--- src/rtl/duc_pkg.sv ---
// Shared constants for the multi-channel fs/4 digital up/down converter.
// Holds the mode encoding, the quarter-rate phase table and the term selector.
package duc_pkg;

  localparam int PHASE_W = 2;

  localparam logic [1:0] MODE_BYP  = 2'b00;
  localparam logic [1:0] MODE_UP   = 2'b01;
  localparam logic [1:0] MODE_DN   = 2'b10;
  localparam logic [1:0] MODE_MUTE = 2'b11;

  // (cos, sin) per phase index; every entry has exactly one non-zero term.
  localparam logic signed [1:0] PH_COS [4] = '{2'sd0, -2'sd1, 2'sd0, 2'sd1};
  localparam logic signed [1:0] PH_SIN [4] = '{2'sd1, 2'sd0, -2'sd1, 2'sd0};

  typedef enum logic [2:0] {
    SEL_ZERO,
    SEL_POS_I,
    SEL_NEG_I,
    SEL_POS_Q,
    SEL_NEG_Q
  } term_sel_e;

  function automatic term_sel_e term_select(input logic [1:0] mode,
                                            input logic [PHASE_W-1:0] phase);
    term_sel_e sel;
    if (mode == MODE_MUTE)                sel = SEL_ZERO;
    else if (mode == MODE_BYP)            sel = SEL_POS_I;
    else if (PH_COS[phase] == 2'sd1)      sel = SEL_POS_I;
    else if (PH_COS[phase] == -2'sd1)     sel = SEL_NEG_I;
    else if (PH_SIN[phase] == 2'sd1)      sel = SEL_POS_Q;
    else                                  sel = SEL_NEG_Q;
    return sel;
  endfunction

endpackage

--- src/rtl/duc_lane.sv ---
// One antenna channel: stage 1 holds the selected, sign-extended term,
// stage 2 holds the channel's real output.
module duc_lane
  import duc_pkg::*;
#(
  parameter int DW = 6
) (
  input  logic          clk,
  input  logic          rst,
  input  logic          load_i,
  input  logic          emit_i,
  input  logic [2:0]    sel_i,
  input  logic [DW-1:0] i_i,
  input  logic [DW-1:0] q_i,
  output logic [DW:0]   out_o
);

  logic signed [DW:0] i_ext;
  logic signed [DW:0] q_ext;
  logic signed [DW:0] term_d;
  logic signed [DW:0] term_q;
  logic signed [DW:0] out_q;

  // Widening before negation makes -(-2^(DW-1)) representable.
  assign i_ext = {i_i[DW-1], i_i};
  assign q_ext = {q_i[DW-1], q_i};

  // NOTE: every path of a combinational block must assign its outputs; the
  // default up front keeps synthesis from inferring a latch.
  always_comb begin
    term_d = '0;
    case (term_sel_e'(sel_i))
      SEL_POS_I: term_d = i_ext;
      SEL_NEG_I: term_d = -i_ext;
      SEL_POS_Q: term_d = q_ext;
      SEL_NEG_Q: term_d = -q_ext;
      default:   term_d = '0;
    endcase
  end

  // NOTE: state uses non-blocking assignments so all registers update from
  // pre-edge values; reset is synchronous, so it lives inside the clocked block.
  always_ff @(posedge clk) begin
    if (rst) begin
      term_q <= '0;
      out_q  <= '0;
    end else begin
      if (load_i) term_q <= term_d;
      if (emit_i) out_q  <= term_q;
    end
  end

  assign out_o = out_q;

endmodule

--- src/rtl/duc_mc.sv ---
// Multi-channel fs/4 up/down converter: one shared phase counter and valid
// pipeline driving NCH identical two-stage lanes.
module duc_mc
  import duc_pkg::*;
#(
  parameter int DW  = 6,
  parameter int NCH = 2
) (
  input  logic                  clk,
  input  logic                  rst,
  input  logic                  in_valid,
  input  logic [NCH*DW-1:0]     i_in,
  input  logic [NCH*DW-1:0]     q_in,
  input  logic [1:0]            mode,
  input  logic                  sync,
  output logic                  out_valid,
  output logic [NCH*(DW+1)-1:0] out_duc,
  output logic [1:0]            phase_o
);

  logic [PHASE_W-1:0] ph_q;
  logic [PHASE_W-1:0] ph_d;
  logic [PHASE_W-1:0] ph_app;
  logic [PHASE_W-1:0] ph1_q;
  logic [PHASE_W-1:0] phase_q;
  logic               v1_q;
  logic               out_valid_q;
  term_sel_e          sel;

  // A sync request forces phase 0 for this sample; the counter then steps from 0.
  always_comb begin
    ph_app = sync ? '0 : ph_q;
    ph_d   = ph_q;
    if (in_valid) begin
      case (mode)
        MODE_UP: ph_d = ph_app + 2'd1;
        MODE_DN: ph_d = ph_app - 2'd1;
        default: ph_d = ph_app;
      endcase
    end
  end

  assign sel = term_select(mode, ph_app);

  always_ff @(posedge clk) begin
    if (rst) begin
      ph_q        <= '0;
      v1_q        <= 1'b0;
      ph1_q       <= '0;
      out_valid_q <= 1'b0;
      phase_q     <= '0;
    end else begin
      ph_q        <= ph_d;
      v1_q        <= in_valid;
      out_valid_q <= v1_q;
      if (in_valid) ph1_q   <= ph_app;
      if (v1_q)     phase_q <= ph1_q;
    end
  end

  for (genvar k = 0; k < NCH; k++) begin : g_lane
    duc_lane #(.DW(DW)) u_lane (
      .clk    (clk),
      .rst    (rst),
      .load_i (in_valid),
      .emit_i (v1_q),
      .sel_i  (sel),
      .i_i    (i_in[k*DW +: DW]),
      .q_i    (q_in[k*DW +: DW]),
      .out_o  (out_duc[k*(DW+1) +: DW+1])
    );
  end

  assign out_valid = out_valid_q;
  assign phase_o   = phase_q;

endmodule

--- config.mk ---
export PLATFORM = ihp-sg13g2
export DESIGN_NAME = duc_mc
export DESIGN_NICKNAME = d
export VERILOG_FILES = /design/src/rtl/duc_pkg.sv /design/src/rtl/duc_lane.sv /design/src/rtl/duc_mc.sv
export SDC_FILE = /design/constraint.sdc
export NUM_CORES = 1
export LEC_CHECK = 0
export BUFFER_PORTS_ARGS = -buffer_cell sg13g2_buf_2
export CAP_MARGIN = 15
export CORE_UTILIZATION = 55
export DETAILED_ROUTE_END_ITERATION = 10
export PLACE_DENSITY = 0.81
export REMOVE_ABC_BUFFERS = 1
export SYNTH_ARGS = -nofsm -noshare
export SYNTH_HDL_FRONTEND = slang
export SYNTH_SLANG_ARGS = --single-unit
--- constraint.sdc ---
create_clock -name clk -period 1.6 [get_ports clk]
set_input_delay 0.24 -clock clk [delete_from_list [all_inputs] [get_ports clk]]
set_output_delay 0.24 -clock clk [all_outputs]
set_load 0.05 [all_outputs]
# After elaboration in Yosys (flattened, before gate mapping)
# Cells that the tools add are included.
[op_classes] n_mux=15 addsub=6 div_mod_pow=0 n_mul=0 n_shift=0 n_bitwise=1 order_cmp=1 n_reduce_logical=1 n_eq_ne=10
[ops] operator="$pmux 7 s4" count=2
[ops] operator="$neg 6->7" count=4
[ops] operator="$mux 3" count=5
[ops] operator="$mux 2" count=5
[ops] operator="$bmux 2 s2" count=2
[ops] operator="$eq 2x2->1 const B" count=4
[ops] operator="$eq 3x2->1 const B" count=2
[ops] operator="$eq 2x1->1 const B" count=2
[ops] operator="$pmux 2 s2" count=1
[ops] operator="$eq 3x1->1 const B" count=1
[ops] operator="$eq 3x3->1 const B" count=1
[ops] operator="$ge 3x3->1 const B" count=1
[ops] operator="$not 2->3" count=1
[ops] operator="$add 2x1->2 const B" count=1
[ops] operator="$logic_not 2->1" count=1
[ops] operator="$sub 2x1->2 const B" count=1
[word_totals] input_bits=30 romBits=0 out_inout_bits=17 ram_bits=0 word_cells=43 n_memories=0 regBits=36 latchBits=0

# Logic depth before layout (Yosys ltp)
# Gate-level depths: netlist (run 1).
[depth] depth_word=13 ltp_mapped=7 depth_no_buf=5

# Cells and area by module
# Synthesis (run 1) repeated with hierarchy kept, for this count alone.
[hier_totals] cells_unflattened=277 hier_area_um2=4105.7
[by_module_without_submodules] module="duc_lane" seq_area_each_um2=685.8 cells_each=114 n_inst=2 area_per_inst_um2=1672.8
[by_module_without_submodules] module="duc_mc" seq_area_each_um2=391.9 cells_each=49 n_inst=1 area_per_inst_um2=760.1

# Worst setup path after synthesis (run 1)
# OpenSTA, ideal clock, no wires.
[synth_path] path_type="input-to-reg" start="in mode[1]" end="reg g_lane[1].u_lane.term_q[6]" path_slack_ps=496 cell_stages=4 required_time_ps=1476 n_path_buf=0 setup_time_ps=124 arrival_time_ps=981 cell_sequence="xor2_1 nand4_1 or3_2 a21oi_1"
[synth_via] elab_chain_cells=5 word_cells_on_any_way=9 cone_classes="eq/ne: 5; mux: 3; reduce/logical: 1"
[synth_lines] item="start: declaration" line_no="duc_mc.sv:14" text="input logic [1:0] mode,"
[synth_lines] item="$logic_not 2->1" line_no="duc_pkg.sv:28" text="else if (mode == MODE_BYP) sel = SEL_POS_I;"
[synth_lines] item="$mux 3" line_no="duc_pkg.sv:28"
[synth_lines] item="$mux 3 (*)" line_no="duc_pkg.sv:27" text="if (mode == MODE_MUTE) sel = SEL_ZERO;"
[synth_lines] item="$eq 3x3->1 (tied with other cells)" line_no="duc_lane.sv:32" text="case (term_sel_e'(sel_i))"
[synth_lines] item="$pmux 7 s4 (*)" line_no="duc_lane.sv:32"
[synth_lines] item="end signal: assignment" line_no="duc_lane.sv:48" text="if (load_i) term_q <= term_d;"
[synth_lines] item="end: declaration" line_no="duc_lane.sv:21" text="logic signed [DW:0] term_q;"
# Every way passes the cells marked *; elsewhere a longest branch is shown, timed or not.
# A chain may end at the register's enable or synchronous reset.

# Worst setup path after layout (run 1)
[layout_path] start="reg ph_q[0]" end="reg g_lane[0].u_lane.term_q[0]"
[layout_via] elab_chain_cells=13 word_cells_on_any_way=21 cone_classes="eq/ne: 7; mux: 13; bitwise: 1"
[layout_lines] item="start: declaration" line_no="duc_mc.sv:21" text="logic [PHASE_W-1:0] ph_q;"
[layout_lines] item="start signal: assignment" line_no="duc_mc.sv:53" text="ph_q <= ph_d;"
[layout_lines] item="$mux 2 (*)" line_no="duc_mc.sv:32" text="ph_app = sync ? '0 : ph_q;"
[layout_lines] item="$not 2->3 (implied by the code) (*)" line_no="duc_pkg.sv:29, duc_pkg.sv:30, duc_pkg.sv:31"
[layout_lines] item="$bmux 2 s2" line_no="duc_pkg.sv:31" text="else if (PH_SIN[phase] == 2'sd1) sel = SEL_POS_Q;"
[layout_lines] item="$mux 2 (implied by the code) (2 in series)" line_no="duc_pkg.sv:31"
[layout_lines] item="$eq 2x2->1" line_no="duc_pkg.sv:31"
[layout_lines] item="$mux 3" line_no="duc_pkg.sv:31"
[layout_lines] item="$mux 3" line_no="duc_pkg.sv:30" text="else if (PH_COS[phase] == -2'sd1) sel = SEL_NEG_I;"
[layout_lines] item="$mux 3 (*)" line_no="duc_pkg.sv:29" text="else if (PH_COS[phase] == 2'sd1) sel = SEL_POS_I;"
[layout_lines] item="$mux 3 (*)" line_no="duc_pkg.sv:28"
[layout_lines] item="$mux 3 (*)" line_no="duc_pkg.sv:27"
[layout_lines] item="$eq 3x3->1 (tied with other cells)" line_no="duc_lane.sv:32"
[layout_lines] item="$pmux 7 s4 (*)" line_no="duc_lane.sv:32"
[layout_lines] item="end signal: assignment" line_no="duc_lane.sv:48"
[layout_lines] item="end: declaration" line_no="duc_lane.sv:21"
# Every way passes the cells marked *; elsewhere a longest branch is shown, timed or not. The select of a mux whose other input is x is not followed.

==> impl_metrics.csv, run 1 <==
group,metric,value,unit
clocking,clkSinkCount,36,
finish,drive_above_1_share,0.163,
placed_design,dp_hpwl,6420,um
sta,rsz0062_at_grt,"no",
setup_path,start_kind,"flop",
routing,drtIter0Drc,132,
finish,nFillCells,358,
clocking,post-cts-setup-buffers,0,
sta,fmax,763,MHz
clocking,cts_tree,"done",
synth,ys_warn_count,1,
synth,synth_area_leaders,"dfrbpq_1 (45%), a21oi_1 (9.0%), o21ai_1 (7.6%), nand2b_1 (4.4%), nand2_1 (4.1%)",
routing,wl_metal3,3460,um
placed_design,dp_slack,0.234,ns
placed_design,place_area,4620,sq um
synth,yosysSeqAreaShare,0.449,
setup_path,ff2ff_path_depth,5,
clocking,insertion_delay,0.22,ns
power,p_leak,0.134,uW
synth,synth_top_area_frac,0.449,
die,die_h,119,um
routing,wirelength,7880,um
outcome,outcome,"completed",
routing,postRouteAntennaNets,0,
die,core_area,6670,sq um
die,start_util,0.589,
setup_path,required,1.70,ns
clocking,h-tree-depth,3,
grt,grt_usage,0.0812,
placed_design,place_congestion,0.543,
grt,grt-ovfl-total,0,
finish,nets,391,
setup_path,crit_type,"reg -> reg",
sta,worstMarginPinSlew,0.406,ns
sta,finClkSkew,0.00626,ns
sta,period_share,0.819,
clocking,cts_buffers,9,
setup_path,worst-path-max-fanout,8,
clocking,clk_pin_slew,0.04,ns
synth,synth.largest_area_cell,"dfrbpq_1",
setup_path,reg2reg_to,"g_lane[0].u_lane.term_q[0]$_SDFFE_PP0P_",
placed_design,port-buffer-count,46,
synth,syn_avg_cell_area,14.8,sq um
setup_path,crit-reg2reg-launch,"ph_q[0]$_SDFFE_PP0P_",
clocking,hold_buffers,0,
synth,synth_seq_cells,36,
worst_hold_path,hp-class,"in -> reg",
grt,grt_start_max_net_pins,9,
sta,slew_headroom,0.838,
routing,via_count,2109,
worst_hold_path,min_from,"rst",
sta,slew_viol_final,0,
die,num_rows,21,
die,dieWidth,119,um
clocking,cts_root_buf,"buf_4",
die,io-pin-count,47,
setup_path,critPathArrivalTime,1.41,ns
synth,synth_top_flop_cell,"dfrbpq_1",
grt,grt_pass1_wl,12900,um
routing,drc_errors,0,
sta,drv_fanout,0,
clocking,cts.repair.resized,0,
routing,drtPass1Iterations,4,
job,cap_violations,0,
finish,final_core_util,0.716,
routing,viasPerCell,5.81,
sta,setup_viol,0,
routing,highest_layer,"Metal4",
grt,antenna_found_initial,0,
synth,synthCells,265,
routing,wl_per_cell,21.7,um
setup_path,r2r_slack,0.29,ns
clocking,clockBufferDepth,2,
synth,syn_area,3920,sq um
finish,areaGrowthSynthToFinish,21.7,%
sta,hold_viol,0,
die,die-area,14300,sq um
synth,synthTopCellsByCount,"a21oi_1 (39), dfrbpq_1 (36), o21ai_1 (33)",
setup_path,end_kind,"flop",
sta,fin_crit,1.31,ns
finish,diodes,0,
power,powerDensity,410,nW/um^2
setup_path,crit_end,"g_lane[0].u_lane.term_q[0]$_SDFFE_PP0P_",
die,tapCellCount,0,
routing,wirelength_metal2,4070,um
synth,yosysMostFrequentCell,"a21oi_1",
synth,synth_cell_types,30,
setup_path,crit_start,"ph_q[0]$_SDFFE_PP0P_",
sta,finalSetupTns,0,ns
grt,grt_pass1_vias,2134,
power,ir_worst_vdd,2.59,mV
power,total_power,1960,uW
finish,fin_area,4780,sq um
sta,fin_ws,0.289,ns
routing,wl_metal4,349,um
per-layer routing:
| layer | track usage | vias up |
|---|---|---|
| Metal1 | - | 1129 |
| Metal3 | 0.124 | 68 |
| Metal4 | 0.00200 | 0 |
| Metal2 | 0.210 | 912 |
| Metal5 | 0 | - |
kinds of logic (layout without fill, tap and decap cells):
family,count (synthesis),after routing,share of synthesized area
AND/OR/NAND/NOR,104,104,0.237
AO/OA/AOI/OAI,95,95,0.240
flip-flops,36,36,0.449
buffers and inverters,19,82,0.0324
XOR/XNOR,8,8,0.0296
multiplexers,2,2,0.00925
other,1,36,0.00185
per-stage QoR:
step,hold WS [ns],std cells
2_1_floorplan,0.267,288
3_3_place_gp,0.283,350
3_5_place_dp,0.293,350
4_1_cts,0.188,363
5_1_grt,0.176,363
6_report,0.189,363
sequential cells by signal (all words and copies together) (netlist names):
register              count
phase_o                   2
g_lane.u_lane.term_q     14
g_lane.u_lane.out_o      14
ph_q                      2
out_valid                 1
ph1_q                     2
v1_q                      1
cell usage in the layout, fill, tap and decap left out, types with 6 or more instances in the layout:
master,instances
buf_2,46
o21ai_1,33
and2_1,6
nor2_1,19
nand2_1,22
a21o_1,8
a22oi_1,8
nand2b_1,19
nor3_1,6
buf_4,9
buf_1,16
a221oi_1,7
inv_1,11
tiehi,36
nor4_1,6
nor2b_1,9
dfrbpq_1,36
a21oi_1,39
power breakdown:
part | internal, uW | switching, uW
sequential | 1270 | 18.0
clock | 213 | 204
combinational | 98.7 | 156
layout make-up:
type	count	area, sq um	share of cell area
clock buffer	9	131	0.0274
inverter	7	38.1	0.00798
multi-input combinational	209	2030	0.424
sequential	36	1760	0.369
tie	36	261	0.0547
clock inverter	4	21.8	0.00456
timing repair buffer	62	533	0.112
critical path: stages, from the launching register on:
cell and delay, ns:
dfrbpq_1 0.28, nand3b_1 0.17, o21ai_1 0.37, or2_1 0.18, a22oi_1 0.10, a21oi_1 0.09
how the worst min path moves through the flow:
stage / to / cells past startpoint
final: g_lane[1].u_lane.out_o[4]$_SDFFE_PP0P_ / 2
after CTS: g_lane[1].u_lane.out_o[4]$_SDFFE_PP0P_ / 2
after detailed placement: g_lane[1].u_lane.out_o[2]$_SDFFE_PP0P_ / 2
after global routing: g_lane[1].u_lane.out_o[4]$_SDFFE_PP0P_ / 2
after floorplan: phase_o[0]$_SDFFE_PP0P_ / 2
after global placement: g_lane[1].u_lane.out_o[0]$_SDFFE_PP0P_ / 2
(Power assumes the default switching activity.)
==> inputs of run 2 (changes only) <==
Settings changed: CORE_ASPECT_RATIO from default to 2, CORE_UTILIZATION 55 to 50, PLACE_DENSITY 0.81 to 0.77.
Clock period 1.6 ns to 1.1 ns, I/O delays scaled along.
==> run 2 against run 1 <==
  * Sequential cell count unchanged
  * Clock skew increased by 0.00090 ns
  * Cell count increased by 9.9%
  * Routed wire length increased by 7.9%
  * Via count increased by 9.0%
  * Clock power increased by 47%
  * Maximum frequency increased by 27%
  * Count of clock-buffer cells in the layout unchanged
  * Die area increased by 9.7%
  * Global-route usage decreased by 0.086 points
  * Non-clock buffer count increased by 36
  * Utilization decreased by 3.8 points
  * Critical endpoint is now g_lane[1].u_lane.term_q[0]$_SDFFE_PP0P_
  * Highest routed layer is now Metal5
==> impl_metrics.csv, run 2 (same netlist as run 1, synthesis figures left out) <==
group,metric,value,unit
worst_hold_path,hp-class,"in -> reg",
finish,nets,427,
routing,wirelength,8510,um
grt,antenna_found_initial,0,
routing,postRouteAntennaNets,0,
grt,grt_start_max_net_pins,9,
clocking,cts_root_buf,"buf_4",
power,switching_share,0.196,
routing,drtIter0Drc,197,
sta,slew_viol_final,0,
routing,drtPass1Iterations,5,
power,ir_worst_vdd,3.44,mV
die,start_util,0.524,
grt,grt_pass1_wl,13800,um
setup_path,worst-path-max-fanout,8,
placed_design,port-buffer-count,46,
power,switchingPower,569,uW
placed_design,place_area,4870,sq um
finish,mostFrequentLayoutCell,"buf_2",
finish,layout_common_cells,"buf_2 (57), buf_1 (40), a21oi_1 (38)",
clocking,clk_pin_slew,0.04,ns
worst_hold_path,hold_depth,2,
placed_design,dp_cells,382,
finish,fin_cells,399,
die,num_rows,32,
clocking,cts_buffers,9,
finish,diodes,0,
setup_path,cpLargestDelayFamily,"compound AO/OA/AOI/OAI gates",
clocking,clockBufferDepth,2,
setup_path,crit_start,"ph_q[1]$_SDFFE_PP0P_",
die,die-area,15700,sq um
setup_path,cpMaxStageDelayCell,"dfrbpq_2",
routing,wl_metal4,754,um
power,p_leak,0.166,uW
sta,worstMarginPinSlew,0.256,ns
grt,grt_usage,0.0804,
clocking,clkSinkCount,36,
power,powerDensity,570,nW/um^2
setup_path,reg2reg_to,"g_lane[1].u_lane.term_q[0]$_SDFFE_PP0P_",
job,cap_violations,0,
setup_path,start_kind,"flop",
setup_path,crit-reg2reg-launch,"ph_q[1]$_SDFFE_PP0P_",
grt,grt-ovfl-total,0,
clocking,insertion_delay,0.22,ns
worst_hold_path,min_to,"ph1_q[1]$_SDFFE_PP0P_",
worst_hold_path,min_from,"rst",
die,tapCellCount,0,
finish,drive_above_1_share,0.188,
setup_path,critPathArrivalTime,1.12,ns
sta,hold_viol,0,
sta,period_share,0.937,
setup_path,cp_slowest_stage_delay,0.24,ns
sta,slew_headroom,0.898,
setup_path,r2r_slack,0.07,ns
finish,fin_area,5080,sq um
routing,drc_errors,0,
grt,grt_pass1_vias,2216,
setup_path,crit_type,"reg -> reg",
die,dieWidth,97.6,um
sta,finalSetupTns,0,ns
sta,fmax,971,MHz
routing,via_count,2299,
sta,drv_fanout,0,
die,die_h,160,um
power,internal-power,2330,uW
routing,wirelength_metal2,4810,um
sta,setup_viol,0,
outcome,outcome,"completed",
clocking,cts_tree,"done",
power,power.share.clock,0.212,
power,combPwrFrac,0.140,
sta,fin_crit,1.03,ns
power,power_frac_seq,0.648,
sta,finClkSkew,0.00717,ns
die,core_area,7490,sq um
setup_path,ff2ff_path_depth,6,
routing,viasPerCell,5.76,
clocking,h-tree-depth,3,
setup_path,required,1.19,ns
placed_design,dp_hpwl,7050,um
routing,wl_metal3,2930,um
setup_path,crit_chain,"nand3b_1 -> o21ai_1 -> buf_2 -> or2_1 -> a22oi_1 -> a21oi_1",
setup_path,end_kind,"flop",
routing,wl_per_cell,21.3,um
setup_path,critical_path_buf_inv_count,1,
die,io-pin-count,47,
finish,areaGrowthSynthToFinish,29.4,%
finish,nFillCells,429,
sta,whs,0.131,ns
placed_design,place_congestion,0.495,
power,total_power,2890,uW
## run 2: cell types whose count changed in the layout (fill, tap and decap cells not counted)
cell and delta:
buf_4 +1, dfrbpq_2 +2, nor2b_1 -1, buf_1 +24, buf_2 +11, dfrbpq_1 -2, a21oi_2 +1, a21oi_1 -1
nor2b_2 +1
## run 2: power groups by stage
stage                     clock (uW)  sequential, uW  combinational [uW]
final                            614            1880                 405
after global routing             681            1880                 452
after global placement             0            1890                 385
after detailed placement           0            1890                 392
after CTS                        629            1880                 396
after floorplan                    0            1920                 187
## run 2: how the worst max path moves through the flow
stage	endpoint	slack [ns]	depth (start not counted)
4_1_cts	g_lane[1].u_lane.term_q[5]$_SDFFE_PP0P_	0.03	6
6_report	g_lane[1].u_lane.term_q[0]$_SDFFE_PP0P_	0.07	6
3_3_place_gp	g_lane[0].u_lane.term_q[0]$_SDFFE_PP0P_	-0.04	7
5_1_grt	g_lane[0].u_lane.term_q[1]$_SDFFE_PP0P_	-0.002	6
2_1_floorplan	g_lane[0].u_lane.term_q[0]$_SDFFE_PP0P_	0.03	5
3_5_place_dp	g_lane[0].u_lane.term_q[3]$_SDFFE_PP0P_	-0.06	8
## run 2: final cells by class
cell class,instances,area (sq um),area share
Clock inverter,4,21.8,0.00429
Tie cell,36,261,0.0515
Sequential cell,36,1770,0.348
Multi-Input combinational cell,209,2040,0.401
Clock buffer,9,131,0.0257
Timing Repair Buffer,98,822,0.162
Inverter,7,38.1,0.00751
## run 2: metal layers
metal	part of all wire	global-route usage
Metal2	0.57	0.233
Metal3	0.34	0.0999
Metal4	0.089	0.00460
Metal5	0.0012	0
## run 2: worst reg2reg max path: stages (launching register included)
cell	delay, ns
dfrbpq_2	0.24
nand3b_1	0.14
o21ai_1	0.15
buf_2	0.12
or2_1	0.08
a22oi_1	0.08
a21oi_1	0.09
## run 2: what timing repair did
item                       in CTS  in global routing
setup buffers                   2                  2
pin swaps                       1                  2
setup endpoints to repair       9                  7
hold buffers                    0                  0
gates resized for setup         2                  4
## run 2: stage by stage
stage	util	setup WS, ns
floorplan	-	0.0265
global placement	0.650	-0.0369
detailed placement	0.650	-0.0619
CTS	0.674	0.0310
global route	0.678	-0.00208
finish	0.678	0.0698
